===== src/rtl/icache_assoc_if.sv =====
// icache_assoc_if: fetch-side, data-side arbitration, memory-side and
// performance-counter signals of the set-associative instruction cache.
// The cache sits on the slave modport; the fetch stage and arbiter use master.
interface icache_assoc_if;
  logic        imemREN;
  logic [31:0] imemaddr;
  logic        dmemREN;
  logic        dmemWEN;
  logic        halt;
  logic        ihit;
  logic [31:0] imemload;
  logic        iREN;
  logic [31:0] iaddr;
  logic        iwait;
  logic [31:0] iload;
  logic [31:0] hit_count;
  logic [31:0] miss_count;

  modport slave (
    input  imemREN, imemaddr, dmemREN, dmemWEN, halt, iwait, iload,
    output ihit, imemload, iREN, iaddr, hit_count, miss_count
  );

  modport master (
    output imemREN, imemaddr, dmemREN, dmemWEN, halt, iwait, iload,
    input  ihit, imemload, iREN, iaddr, hit_count, miss_count
  );
endinterface


===== src/rtl/icache_assoc.sv =====
// icache_assoc: set-associative instruction cache with multi-word block fill.
// Replacement: LRU bit (WAYS=2) or 3-bit tree-PLRU (WAYS=4) per set.
// Optional feature macro: ICACHE_PERF_EN builds the hit/miss counters;
// without it both counters read 0.
module icache_assoc #(
  parameter int WAYS = 2,
  parameter int SETS = 8,
  parameter int WPB  = 2
) (
  input logic CLK,
  input logic RST,
  icache_assoc_if.slave bus
);
  localparam int OFF_BITS = $clog2(WPB);
  localparam int OFF_W    = (WPB > 1) ? OFF_BITS : 1;
  localparam int IDX_W    = $clog2(SETS);
  localparam int TAG_W    = 30 - OFF_BITS - IDX_W;
  localparam int WAY_W    = (WAYS > 1) ? $clog2(WAYS) : 1;
  localparam int REPL_W   = (WAYS == 4) ? 3 : 1;

  typedef enum logic {S_IDLE, S_FILL} state_t;
  state_t state_q, state_d;

  logic [WAYS-1:0]   valid_q [SETS];
  logic [REPL_W-1:0] repl_q  [SETS];
  logic [TAG_W-1:0]  tag_q   [WAYS][SETS];
  logic [31:0]       data_q  [WAYS][SETS][WPB];

  logic [29:0]      fill_base;
  logic [WAY_W-1:0] victim_q;
  logic [OFF_W-1:0] cnt_q;
  logic [31:0]      last_q;

  // Marks way w most-recently used; bits point toward the LRU side.
  function automatic logic [2:0] touch(input logic [2:0] r, input logic [1:0] w);
    logic [2:0] n;
    n = r;
    if (WAYS == 2) n[0] = ~w[0];
    else if (WAYS == 4) begin
      n[0] = ~w[1];
      if (w[1]) n[2] = ~w[0];
      else      n[1] = ~w[0];
    end
    return n;
  endfunction

  // Follows the replacement bits to the least-recently-used way.
  function automatic logic [1:0] lru_way(input logic [2:0] r);
    if (WAYS == 2) return {1'b0, r[0]};
    if (WAYS == 4) return r[0] ? {1'b1, r[2]} : {1'b0, r[1]};
    return 2'd0;
  endfunction

  logic [29:0]      req_word;
  logic [OFF_W-1:0] req_off;
  logic [IDX_W-1:0] req_idx, fill_idx;
  logic [TAG_W-1:0] req_tag, fill_tag;
  logic             blocked, last_word;
  logic             unused_addr_bits;

  assign req_word  = bus.imemaddr[31:2];
  assign req_off   = OFF_W'(req_word & 30'(WPB - 1));
  assign req_idx   = IDX_W'(req_word >> OFF_BITS);
  assign req_tag   = TAG_W'(req_word >> (OFF_BITS + IDX_W));
  assign fill_idx  = IDX_W'(fill_base >> OFF_BITS);
  assign fill_tag  = TAG_W'(fill_base >> (OFF_BITS + IDX_W));
  assign blocked   = bus.dmemREN | bus.dmemWEN | bus.halt;
  assign last_word = (cnt_q == OFF_W'(WPB - 1));
  assign unused_addr_bits = ^bus.imemaddr[1:0];

  logic             hit_any;
  logic [WAY_W-1:0] hit_way, victim;
  logic [31:0]      hit_word;

  // Parallel tag lookup across all ways of the requested set.
  // NOTE: always_comb with every output given a default first keeps this
  // purely combinational; a missing default would infer a latch.
  always_comb begin
    hit_any = 1'b0;
    hit_way = '0;
    for (int w = 0; w < WAYS; w++) begin
      if (valid_q[req_idx][w] && tag_q[w][req_idx] == req_tag) begin
        hit_any = 1'b1;
        hit_way = WAY_W'(w);
      end
    end
    hit_word = data_q[hit_way][req_idx][req_off];
  end

  // Victim: lowest-numbered invalid way, else the LRU/PLRU way.
  always_comb begin
    victim = WAY_W'(lru_way(3'(repl_q[req_idx])));
    for (int w = WAYS - 1; w >= 0; w--) begin
      if (!valid_q[req_idx][w]) victim = WAY_W'(w);
    end
  end

  logic        do_hit, do_miss, accept, abort;
  logic        ihit, iren;
  logic [31:0] iaddr, imemload;

  // Next-state and output decode for the IDLE/FILL controller.
  always_comb begin
    state_d  = state_q;
    ihit     = 1'b0;
    iren     = 1'b0;
    iaddr    = '0;
    imemload = last_q;
    do_hit   = 1'b0;
    do_miss  = 1'b0;
    accept   = 1'b0;
    abort    = 1'b0;
    case (state_q)
      S_IDLE: begin
        if (!blocked && bus.imemREN) begin
          if (hit_any) begin
            ihit     = 1'b1;
            imemload = hit_word;
            do_hit   = 1'b1;
          end else begin
            do_miss = 1'b1;
            state_d = S_FILL;
          end
        end
      end
      S_FILL: begin
        iaddr = {fill_base | 30'(cnt_q), 2'b00};
        if (bus.halt) begin
          abort   = 1'b1;
          state_d = S_IDLE;
        end else if (!blocked) begin
          iren   = 1'b1;
          accept = !bus.iwait;
          if (accept && last_word) state_d = S_IDLE;
        end
      end
      default: state_d = S_IDLE;
    endcase
  end

  assign bus.ihit     = ihit;
  assign bus.iREN     = iren;
  assign bus.iaddr    = iaddr;
  assign bus.imemload = imemload;

  // Controller state register.
  // NOTE: sequential state uses non-blocking assignments so every register
  // samples pre-edge values regardless of statement order.
  always_ff @(posedge CLK) begin
    if (RST) state_q <= S_IDLE;
    else     state_q <= state_d;
  end

  // Valid bits, replacement state, fill bookkeeping and last instruction.
  always_ff @(posedge CLK) begin
    if (RST) begin
      for (int s = 0; s < SETS; s++) begin
        valid_q[s] <= '0;
        repl_q[s]  <= '0;
      end
      cnt_q     <= '0;
      last_q    <= '0;
      fill_base <= '0;
      victim_q  <= '0;
    end else begin
      if (do_hit) begin
        last_q          <= hit_word;
        repl_q[req_idx] <= REPL_W'(touch(3'(repl_q[req_idx]), 2'(hit_way)));
      end
      if (do_miss) begin
        fill_base <= req_word & ~30'(WPB - 1);
        victim_q  <= victim;
        cnt_q     <= '0;
      end
      if (abort) begin
        valid_q[fill_idx][victim_q] <= 1'b0;
        cnt_q                       <= '0;
      end
      if (accept) begin
        if (last_word) begin
          valid_q[fill_idx][victim_q] <= 1'b1;
          repl_q[fill_idx] <= REPL_W'(touch(3'(repl_q[fill_idx]), 2'(victim_q)));
          cnt_q            <= '0;
        end else begin
          cnt_q <= cnt_q + OFF_W'(1);
        end
      end
    end
  end

  // Line data and tag storage.
  // NOTE: the arrays are deliberately not reset; the valid bits alone decide
  // whether their contents are ever used, so they map onto plain RAM.
  always_ff @(posedge CLK) begin
    if (accept) begin
      data_q[victim_q][fill_idx][cnt_q] <= bus.iload;
      if (last_word) tag_q[victim_q][fill_idx] <= fill_tag;
    end
  end

`ifdef ICACHE_PERF_EN
  logic [31:0] hit_cnt_q, miss_cnt_q;

  // Performance counters: one per IDLE hit cycle, one per miss entering FILL.
  always_ff @(posedge CLK) begin
    if (RST) begin
      hit_cnt_q  <= '0;
      miss_cnt_q <= '0;
    end else begin
      if (do_hit)  hit_cnt_q  <= hit_cnt_q + 32'd1;
      if (do_miss) miss_cnt_q <= miss_cnt_q + 32'd1;
    end
  end

  assign bus.hit_count  = hit_cnt_q;
  assign bus.miss_count = miss_cnt_q;
`else
  assign bus.hit_count  = '0;
  assign bus.miss_count = '0;
`endif
endmodule


===== src/flat_wrapper.sv =====
// flat-port wrapper written by rule: the top's interface ports become plain ports
module icache_assoc_flat 
#(
  parameter int WAYS = 2,
  parameter int SETS = 8,
  parameter int WPB  = 2
)
  (CLK, RST, bus_imemREN, bus_imemaddr, bus_dmemREN, bus_dmemWEN, bus_halt, bus_iwait, bus_iload, bus_ihit, bus_imemload, bus_iREN, bus_iaddr, bus_hit_count, bus_miss_count);
  icache_assoc_if bus_i ();
  input logic CLK;
  input logic RST;
  input wire logic [$bits(bus_i.imemREN)-1:0] bus_imemREN;
  input wire logic [$bits(bus_i.imemaddr)-1:0] bus_imemaddr;
  input wire logic [$bits(bus_i.dmemREN)-1:0] bus_dmemREN;
  input wire logic [$bits(bus_i.dmemWEN)-1:0] bus_dmemWEN;
  input wire logic [$bits(bus_i.halt)-1:0] bus_halt;
  input wire logic [$bits(bus_i.iwait)-1:0] bus_iwait;
  input wire logic [$bits(bus_i.iload)-1:0] bus_iload;
  output wire logic [$bits(bus_i.ihit)-1:0] bus_ihit;
  output wire logic [$bits(bus_i.imemload)-1:0] bus_imemload;
  output wire logic [$bits(bus_i.iREN)-1:0] bus_iREN;
  output wire logic [$bits(bus_i.iaddr)-1:0] bus_iaddr;
  output wire logic [$bits(bus_i.hit_count)-1:0] bus_hit_count;
  output wire logic [$bits(bus_i.miss_count)-1:0] bus_miss_count;
  assign bus_i.imemREN = bus_imemREN;
  assign bus_i.imemaddr = bus_imemaddr;
  assign bus_i.dmemREN = bus_dmemREN;
  assign bus_i.dmemWEN = bus_dmemWEN;
  assign bus_i.halt = bus_halt;
  assign bus_i.iwait = bus_iwait;
  assign bus_i.iload = bus_iload;
  assign bus_ihit = bus_i.ihit;
  assign bus_imemload = bus_i.imemload;
  assign bus_iREN = bus_i.iREN;
  assign bus_iaddr = bus_i.iaddr;
  assign bus_hit_count = bus_i.hit_count;
  assign bus_miss_count = bus_i.miss_count;
  icache_assoc #(.WAYS(WAYS), .SETS(SETS), .WPB(WPB)) u_core (.CLK(CLK), .RST(RST), .bus(bus_i));
endmodule

===== config.mk =====
export PLATFORM = asap7
export DESIGN_NAME = icache_assoc_flat
export DESIGN_NICKNAME = d
export VERILOG_FILES = /design/src/rtl/icache_assoc_if.sv /design/src/rtl/icache_assoc.sv /design/src/flat_wrapper.sv
export SDC_FILE = /design/constraint.sdc
export NUM_CORES = 2
export LEC_CHECK = 0
export ABC_CLOCK_PERIOD_IN_PS = 510
export BUFFER_PORTS_ARGS = -buffer_cell BUFx4_ASAP7_75t_R
export CORE_UTILIZATION = 30
export CORNER = TC
export CTS_CLUSTER_SIZE = 25
export DETAILED_ROUTE_END_ITERATION = 8
export HOLD_SLACK_MARGIN = 8.0
export PLACE_DENSITY = 0.6
export SETUP_SLACK_MARGIN = 5.0
export SLEW_MARGIN = 10
export SYNTH_ARGS = -nofsm -noshare
export SYNTH_HDL_FRONTEND = slang
export SYNTH_SLANG_ARGS = --single-unit

===== constraint.sdc =====
# times in ps, capacitances in fF
create_clock -name CLK -period 510 [get_ports CLK]
set_clock_uncertainty 10 [all_clocks]
set_input_delay 0 -clock CLK [delete_from_list [all_inputs] [get_ports CLK]]
set_output_delay 0 -clock CLK [all_outputs]
set_load 2 [all_outputs]

==> flow_results.xml <==
<?xml version="1.0" encoding="UTF-8"?>
<metrics>
  <group name="global_route">
    <metric name="overflow" unit="">0</metric>
    <metric name="grt_start_max_net_pins" unit="">72</metric>
    <metric name="grt_pass1_wl" unit="mm">46.7</metric>
    <metric name="first_global_vias" unit="">74000</metric>
    <metric name="gr-usage-all-layers" unit="%">9.75</metric>
  </group>
  <group name="logic_synthesis">
    <metric name="synth-xor-area-share" unit="%">0.235</metric>
    <metric name="synth_area_per_cell" unit="µm²">0.122</metric>
    <metric name="synth-simple-area-share" unit="%">24.3</metric>
    <metric name="yosys_warnings" unit="">1</metric>
    <metric name="yosys.cell_types.count" unit="">38</metric>
    <metric name="ys_async_sr_fraction" unit="%">0</metric>
    <metric name="ys_dominant_reg_cell" unit="">DFFHQNx1_ASAP7_75t_R</metric>
    <metric name="compound_gate_portion_of_the_synthesized_area" unit="%">22.9</metric>
    <metric name="postSynthCellCount" unit="">8963</metric>
    <metric name="synthAdderAreaFrac" unit="%">0</metric>
    <metric name="synthesis.area" unit="mm²">0.00109</metric>
    <metric name="ys_seq_area_share" unit="%">40.8</metric>
    <metric name="combinational_family_with_the_most_area_after_synthesis" unit="">simple AND/OR/NAND/NOR gates</metric>
    <metric name="ys_ff_latch" unit="">1528</metric>
  </group>
  <group name="timing">
    <metric name="worst_slack" unit="ps">-225</metric>
    <metric name="hold_violations" unit="">0</metric>
    <metric name="setup_viol_count_final" unit="">73</metric>
    <metric name="maxClockFrequency" unit="MHz">1360</metric>
    <metric name="slew_viol_final" unit="">0</metric>
    <metric name="fin_crit_sh" unit="%">144</metric>
    <metric name="grt_setup_unrepaired" unit="">yes</metric>
    <metric name="worstMarginPinSlew" unit="ps">230</metric>
    <metric name="timing.final.crit_period" unit="ps">735</metric>
    <metric name="slew-limit-headroom" unit="%">28.0</metric>
  </group>
  <group name="worst_hold_path">
    <metric name="min_path_cells" unit="">6</metric>
    <metric name="worst_hold_path_type" unit="">input pin to flop</metric>
    <metric name="hold_path_startpoint" unit="">bus_iload[13]</metric>
    <metric name="whs_endpoint" unit="">u_core.data_q[1][45]</metric>
  </group>
  <group name="clocking">
    <metric name="total_number_of_clock_tree_sinks" unit="">1528</metric>
    <metric name="cts_root_buffer" unit="">BUFx16f_ASAP7_75t_R</metric>
    <metric name="worstSkewPairLatency" unit="ps">112</metric>
    <metric name="cts.htree.levels" unit="">3</metric>
    <metric name="tritoncts" unit="">done</metric>
    <metric name="cts.reportedPaths.clkPinSlew" unit="ps">16</metric>
    <metric name="maximum_number_of_buffers_from_clock_root_to_sink" unit="">3</metric>
    <metric name="cts_made_buffers" unit="">88</metric>
  </group>
  <group name="power_and_ir_drop">
    <metric name="swShare" unit="%">22.3</metric>
    <metric name="vdd_ir_drop_max" unit="mV">3.96</metric>
    <metric name="static-leakage-power" unit="µW">1.29</metric>
    <metric name="switchingPower" unit="µW">1700</metric>
    <metric name="seq_power_share" unit="%">47.8</metric>
    <metric name="power_per_cell_area" unit="mW/mm²">6310</metric>
    <metric name="power_report.internal_total" unit="µW">5910</metric>
    <metric name="power" unit="µW">7610</metric>
    <metric name="clockPowerShare" unit="%">44.7</metric>
    <metric name="pwr-share-comb" unit="%">7.5</metric>
  </group>
  <group name="flow_run">
    <metric name="cap_viol_max_count" unit="">0</metric>
  </group>
  <group name="critical_path">
    <metric name="timing_worst_setup_path_type" unit="">flop to output pin</metric>
    <metric name="critical_path_peak_fanout" unit="">36</metric>
    <metric name="timing.critical_path.from_type" unit="">flop</metric>
    <metric name="critPathCaptureType" unit="">output pin</metric>
    <metric name="rr_worst_depth" unit="">15</metric>
    <metric name="cp_data_required_time" unit="ps">500</metric>
    <metric name="regToRegEndpoint" unit="">u_core.last_q[6]</metric>
    <metric name="crit-reg2reg-launch" unit="">u_core.tag_q[1][66]</metric>
    <metric name="rrSetupSlack" unit="ps">-109</metric>
    <metric name="cp_data_arrival_time" unit="ps">725</metric>
  </group>
  <group name="routing">
    <metric name="via_count" unit="">85600</metric>
    <metric name="wirelength" unit="mm">33.1</metric>
    <metric name="drc" unit="">0</metric>
    <metric name="wl_per_cell" unit="µm">3.29</metric>
    <metric name="route.detailed.vias_per_inst" unit="">8.53</metric>
    <metric name="route.antenna.remaining_nets" unit="">0</metric>
    <metric name="drt_iter0_markers" unit="">2126</metric>
    <metric name="first_pass_iters" unit="">7</metric>
  </group>
  <group name="floorplan">
    <metric name="num_rows" unit="">223</metric>
    <metric name="floorplan.initialDensity" unit="%">30.1</metric>
    <metric name="die_x" unit="µm">62.3</metric>
    <metric name="die_height" unit="µm">62.3</metric>
    <metric name="die-area" unit="mm²">0.00388</metric>
    <metric name="pin_count" unit="">201</metric>
    <metric name="core" unit="mm²">0.00363</metric>
  </group>
  <group name="placement">
    <metric name="io_buffers" unit="">132</metric>
    <metric name="weighted_congestion_at_the_end_of_routability_driven_global_placement" unit="">0.615</metric>
    <metric name="dpl_worst_slack" unit="ps">-137</metric>
    <metric name="postPlaceCellArea" unit="mm²">0.00112</metric>
    <metric name="place.detailed.hpwl" unit="mm">20.6</metric>
  </group>
  <group name="cells_and_area">
    <metric name="layout.filler_cells" unit="">16100</metric>
    <metric name="num_antenna_cells" unit="">0</metric>
    <metric name="regArea" unit="µm²">446</metric>
    <metric name="multiInputGateArea" unit="µm²">518</metric>
    <metric name="fin_nets" unit="">9373</metric>
    <metric name="fin_util" unit="%">33.2</metric>
    <metric name="syn_to_final_growth" unit="%">10.6</metric>
    <metric name="drive_above_1_share" unit="%">34.0</metric>
    <metric name="post-route-cell-area" unit="mm²">0.00121</metric>
  </group>
  <group name="outcome">
    <metric name="failing_checks" unit="">setup timing</metric>
    <metric name="run_status" unit="">finished with violations</metric>
  </group>
</metrics>
[state kept, by name (all words and copies together), names as in the netlist]
register,count
u_core.state_q,1
u_core.repl_q,8
u_core.fill_base,29
u_core.victim_q,1
u_core.data_q,1024
u_core.last_q,32
u_core.cnt_q,1
u_core.valid_q,16
u_core.tag_q,416
[placed cells by master (no fill, tap or decap), types with 46 or more instances in the layout]
| cell type | count |
|---|---|
| DFFHQNx1_ASAP7_75t_R | 1527 |
| OA211x2_ASAP7_75t_R | 704 |
| BUFx6f_ASAP7_75t_R | 189 |
| OA21x2_ASAP7_75t_R | 144 |
| BUFx4_ASAP7_75t_R | 125 |
| BUFx24_ASAP7_75t_R | 94 |
| NOR2x1_ASAP7_75t_R | 601 |
| AOI21x1_ASAP7_75t_R | 310 |
| TIELOx1_ASAP7_75t_R | 66 |
| BUFx3_ASAP7_75t_R | 449 |
| BUFx2_ASAP7_75t_R | 387 |
| AO21x1_ASAP7_75t_R | 1122 |
| OR3x1_ASAP7_75t_R | 119 |
| AND4x1_ASAP7_75t_R | 46 |
| AND2x2_ASAP7_75t_R | 866 |
| INVx1_ASAP7_75t_R | 1230 |
| NAND2x1_ASAP7_75t_R | 383 |
| OR5x1_ASAP7_75t_R | 644 |
[critical path, stage by stage, from the launching register on]
cell                  delay [ps]
DFFHQNx1_ASAP7_75t_R          57
NAND2x1_ASAP7_75t_R           14
OA211x2_ASAP7_75t_R           37
OR3x1_ASAP7_75t_R             32
AO33x2_ASAP7_75t_R            43
OR5x1_ASAP7_75t_R             49
OR5x1_ASAP7_75t_R             49
BUFx6f_ASAP7_75t_R            28
BUFx6f_ASAP7_75t_R            29
BUFx12f_ASAP7_75t_R           25
OR5x1_ASAP7_75t_R             52
OA211x2_ASAP7_75t_R           39
OR5x1_ASAP7_75t_R             57
AND4x2_ASAP7_75t_R            30
AO21x1_ASAP7_75t_R            23
BUFx4_ASAP7_75t_R             27
[worst max-delay path by stage]
stage / start / to / slack [ps] / cells after the start
2_1_floorplan: u_core.tag_q[1][73] / u_core.last_q[0] / -17 / 14
3_3_place_gp: bus_imemaddr[5] / bus_imemload[28] / -134 / 17
3_5_place_dp: bus_imemaddr[5] / bus_imemload[28] / -137 / 17
4_1_cts: u_core.tag_q[1][118] / bus_imemload[28] / -239 / 15
5_1_grt: u_core.tag_q[1][118] / bus_imemload[19] / -245 / 16
6_report: u_core.tag_q[1][66] / bus_imemload[21] / -225 / 15
[per-layer routing]
metal  wire (µm)  share of wire, %  up-vias  global-route usage (%)
M7             0                 0        -                       0
M6             6             0.018        2                       0
M5           995               3.0       10                    1.90
M4          4220                13      618                    2.85
M3         15500                47     6492                    19.6
M2         12300                37    47600                    23.1
M1             -                 -    30900                       -
[cell usage after synthesis, types with 2 or more instances]
cell | n | area, µm²
OR4x1_ASAP7_75t_R | 6 | 0.612
NOR2x1_ASAP7_75t_R | 601 | 52.6
OR5x1_ASAP7_75t_R | 644 | 75.1
NAND2x1_ASAP7_75t_R | 383 | 33.5
AOI21x1_ASAP7_75t_R | 310 | 36.2
OAI22x1_ASAP7_75t_R | 8 | 1.17
AND2x2_ASAP7_75t_R | 866 | 75.8
AND4x1_ASAP7_75t_R | 64 | 6.53
OA211x2_ASAP7_75t_R | 704 | 82.1
DFFHQNx1_ASAP7_75t_R | 1528 | 446
BUFx4f_ASAP7_75t_R | 4 | 0.467
NAND3x1_ASAP7_75t_R | 17 | 2.73
BUFx6f_ASAP7_75t_R | 3 | 0.437
AO221x1_ASAP7_75t_R | 2 | 0.292
XNOR2x2_ASAP7_75t_R | 15 | 2.41
BUFx3_ASAP7_75t_R | 40 | 3.50
BUFx2_ASAP7_75t_R | 946 | 69.0
AO22x2_ASAP7_75t_R | 32 | 4.67
AOI211x1_ASAP7_75t_R | 2 | 0.350
OR2x2_ASAP7_75t_R | 26 | 2.27
OAI21x1_ASAP7_75t_R | 36 | 4.20
INVx1_ASAP7_75t_R | 1230 | 53.8
INVx2_ASAP7_75t_R | 2 | 0.117
AO33x2_ASAP7_75t_R | 21 | 3.06
OA21x2_ASAP7_75t_R | 144 | 14.7
AO21x1_ASAP7_75t_R | 1123 | 98.2
AND3x1_ASAP7_75t_R | 45 | 3.94
AO211x2_ASAP7_75t_R | 19 | 4.43
NOR3x1_ASAP7_75t_R | 4 | 0.642
OR3x1_ASAP7_75t_R | 119 | 10.4
AND5x1_ASAP7_75t_R | 11 | 1.28
AOI22x1_ASAP7_75t_R | 2 | 0.292
[cells by family (layout without fill, tap and decap cells)]
kind of cell / after synthesis / in the layout
AND/OR/NAND/NOR: 2786 / 2786
AO/OA/AOI/OAI: 2405 / 2405
buffers and inverters: 2227 / 2571
flip-flops: 1528 / 1528
XOR/XNOR: 16 / 16
other: 1 / 66
[power by group through the flow]
stage               Combinational (µW)  Clock [µW]  Sequential, µW
floorplan                          407           0            3740
finish                             568        3410            3640
global placement                   504           0            3760
detailed placement                 506           0            3760
CTS                                558        3420            3640
global route                       586        3520            3630
[cell type report]
| class | count | area share [%] |
|---|---|---|
| multi-input cells | 5207 | 43.0 |
| tie cells | 66 | 0.239 |
| clock inverters | 24 | 0.363 |
| clock buffers | 136 | 3.85 |
| flip-flops and latches | 1528 | 36.9 |
| inverters | 1233 | 4.48 |
| repair buffers | 1178 | 9.56 |
| well taps | 671 | 1.62 |
[stage by stage]
stage	hold slack [ps]	std cells	setup TNS (ps)
2_1_floorplan	9.40	9028	-948
3_3_place_gp	34.3	9489	-8778
3_5_place_dp	35.1	9489	-9313
4_1_cts	8.15	10000	-10478
5_1_grt	23.8	10000	-11368
6_report	24.5	10000	-10272
[what timing repair did]
| item | in CTS | in global routing |
|---|---|---|
| setup buffers | 4 | 0 |
| pin swaps | 39 | 16 |
| hold buffers | 376 | 0 |
| gates cloned | 10 | 4 |
| hold endpoints to repair | 1112 | 0 |
| resized for setup | 61 | 20 |
| setup endpoints to repair | 73 | 99 |
Power figures use the tool's default switching activity.
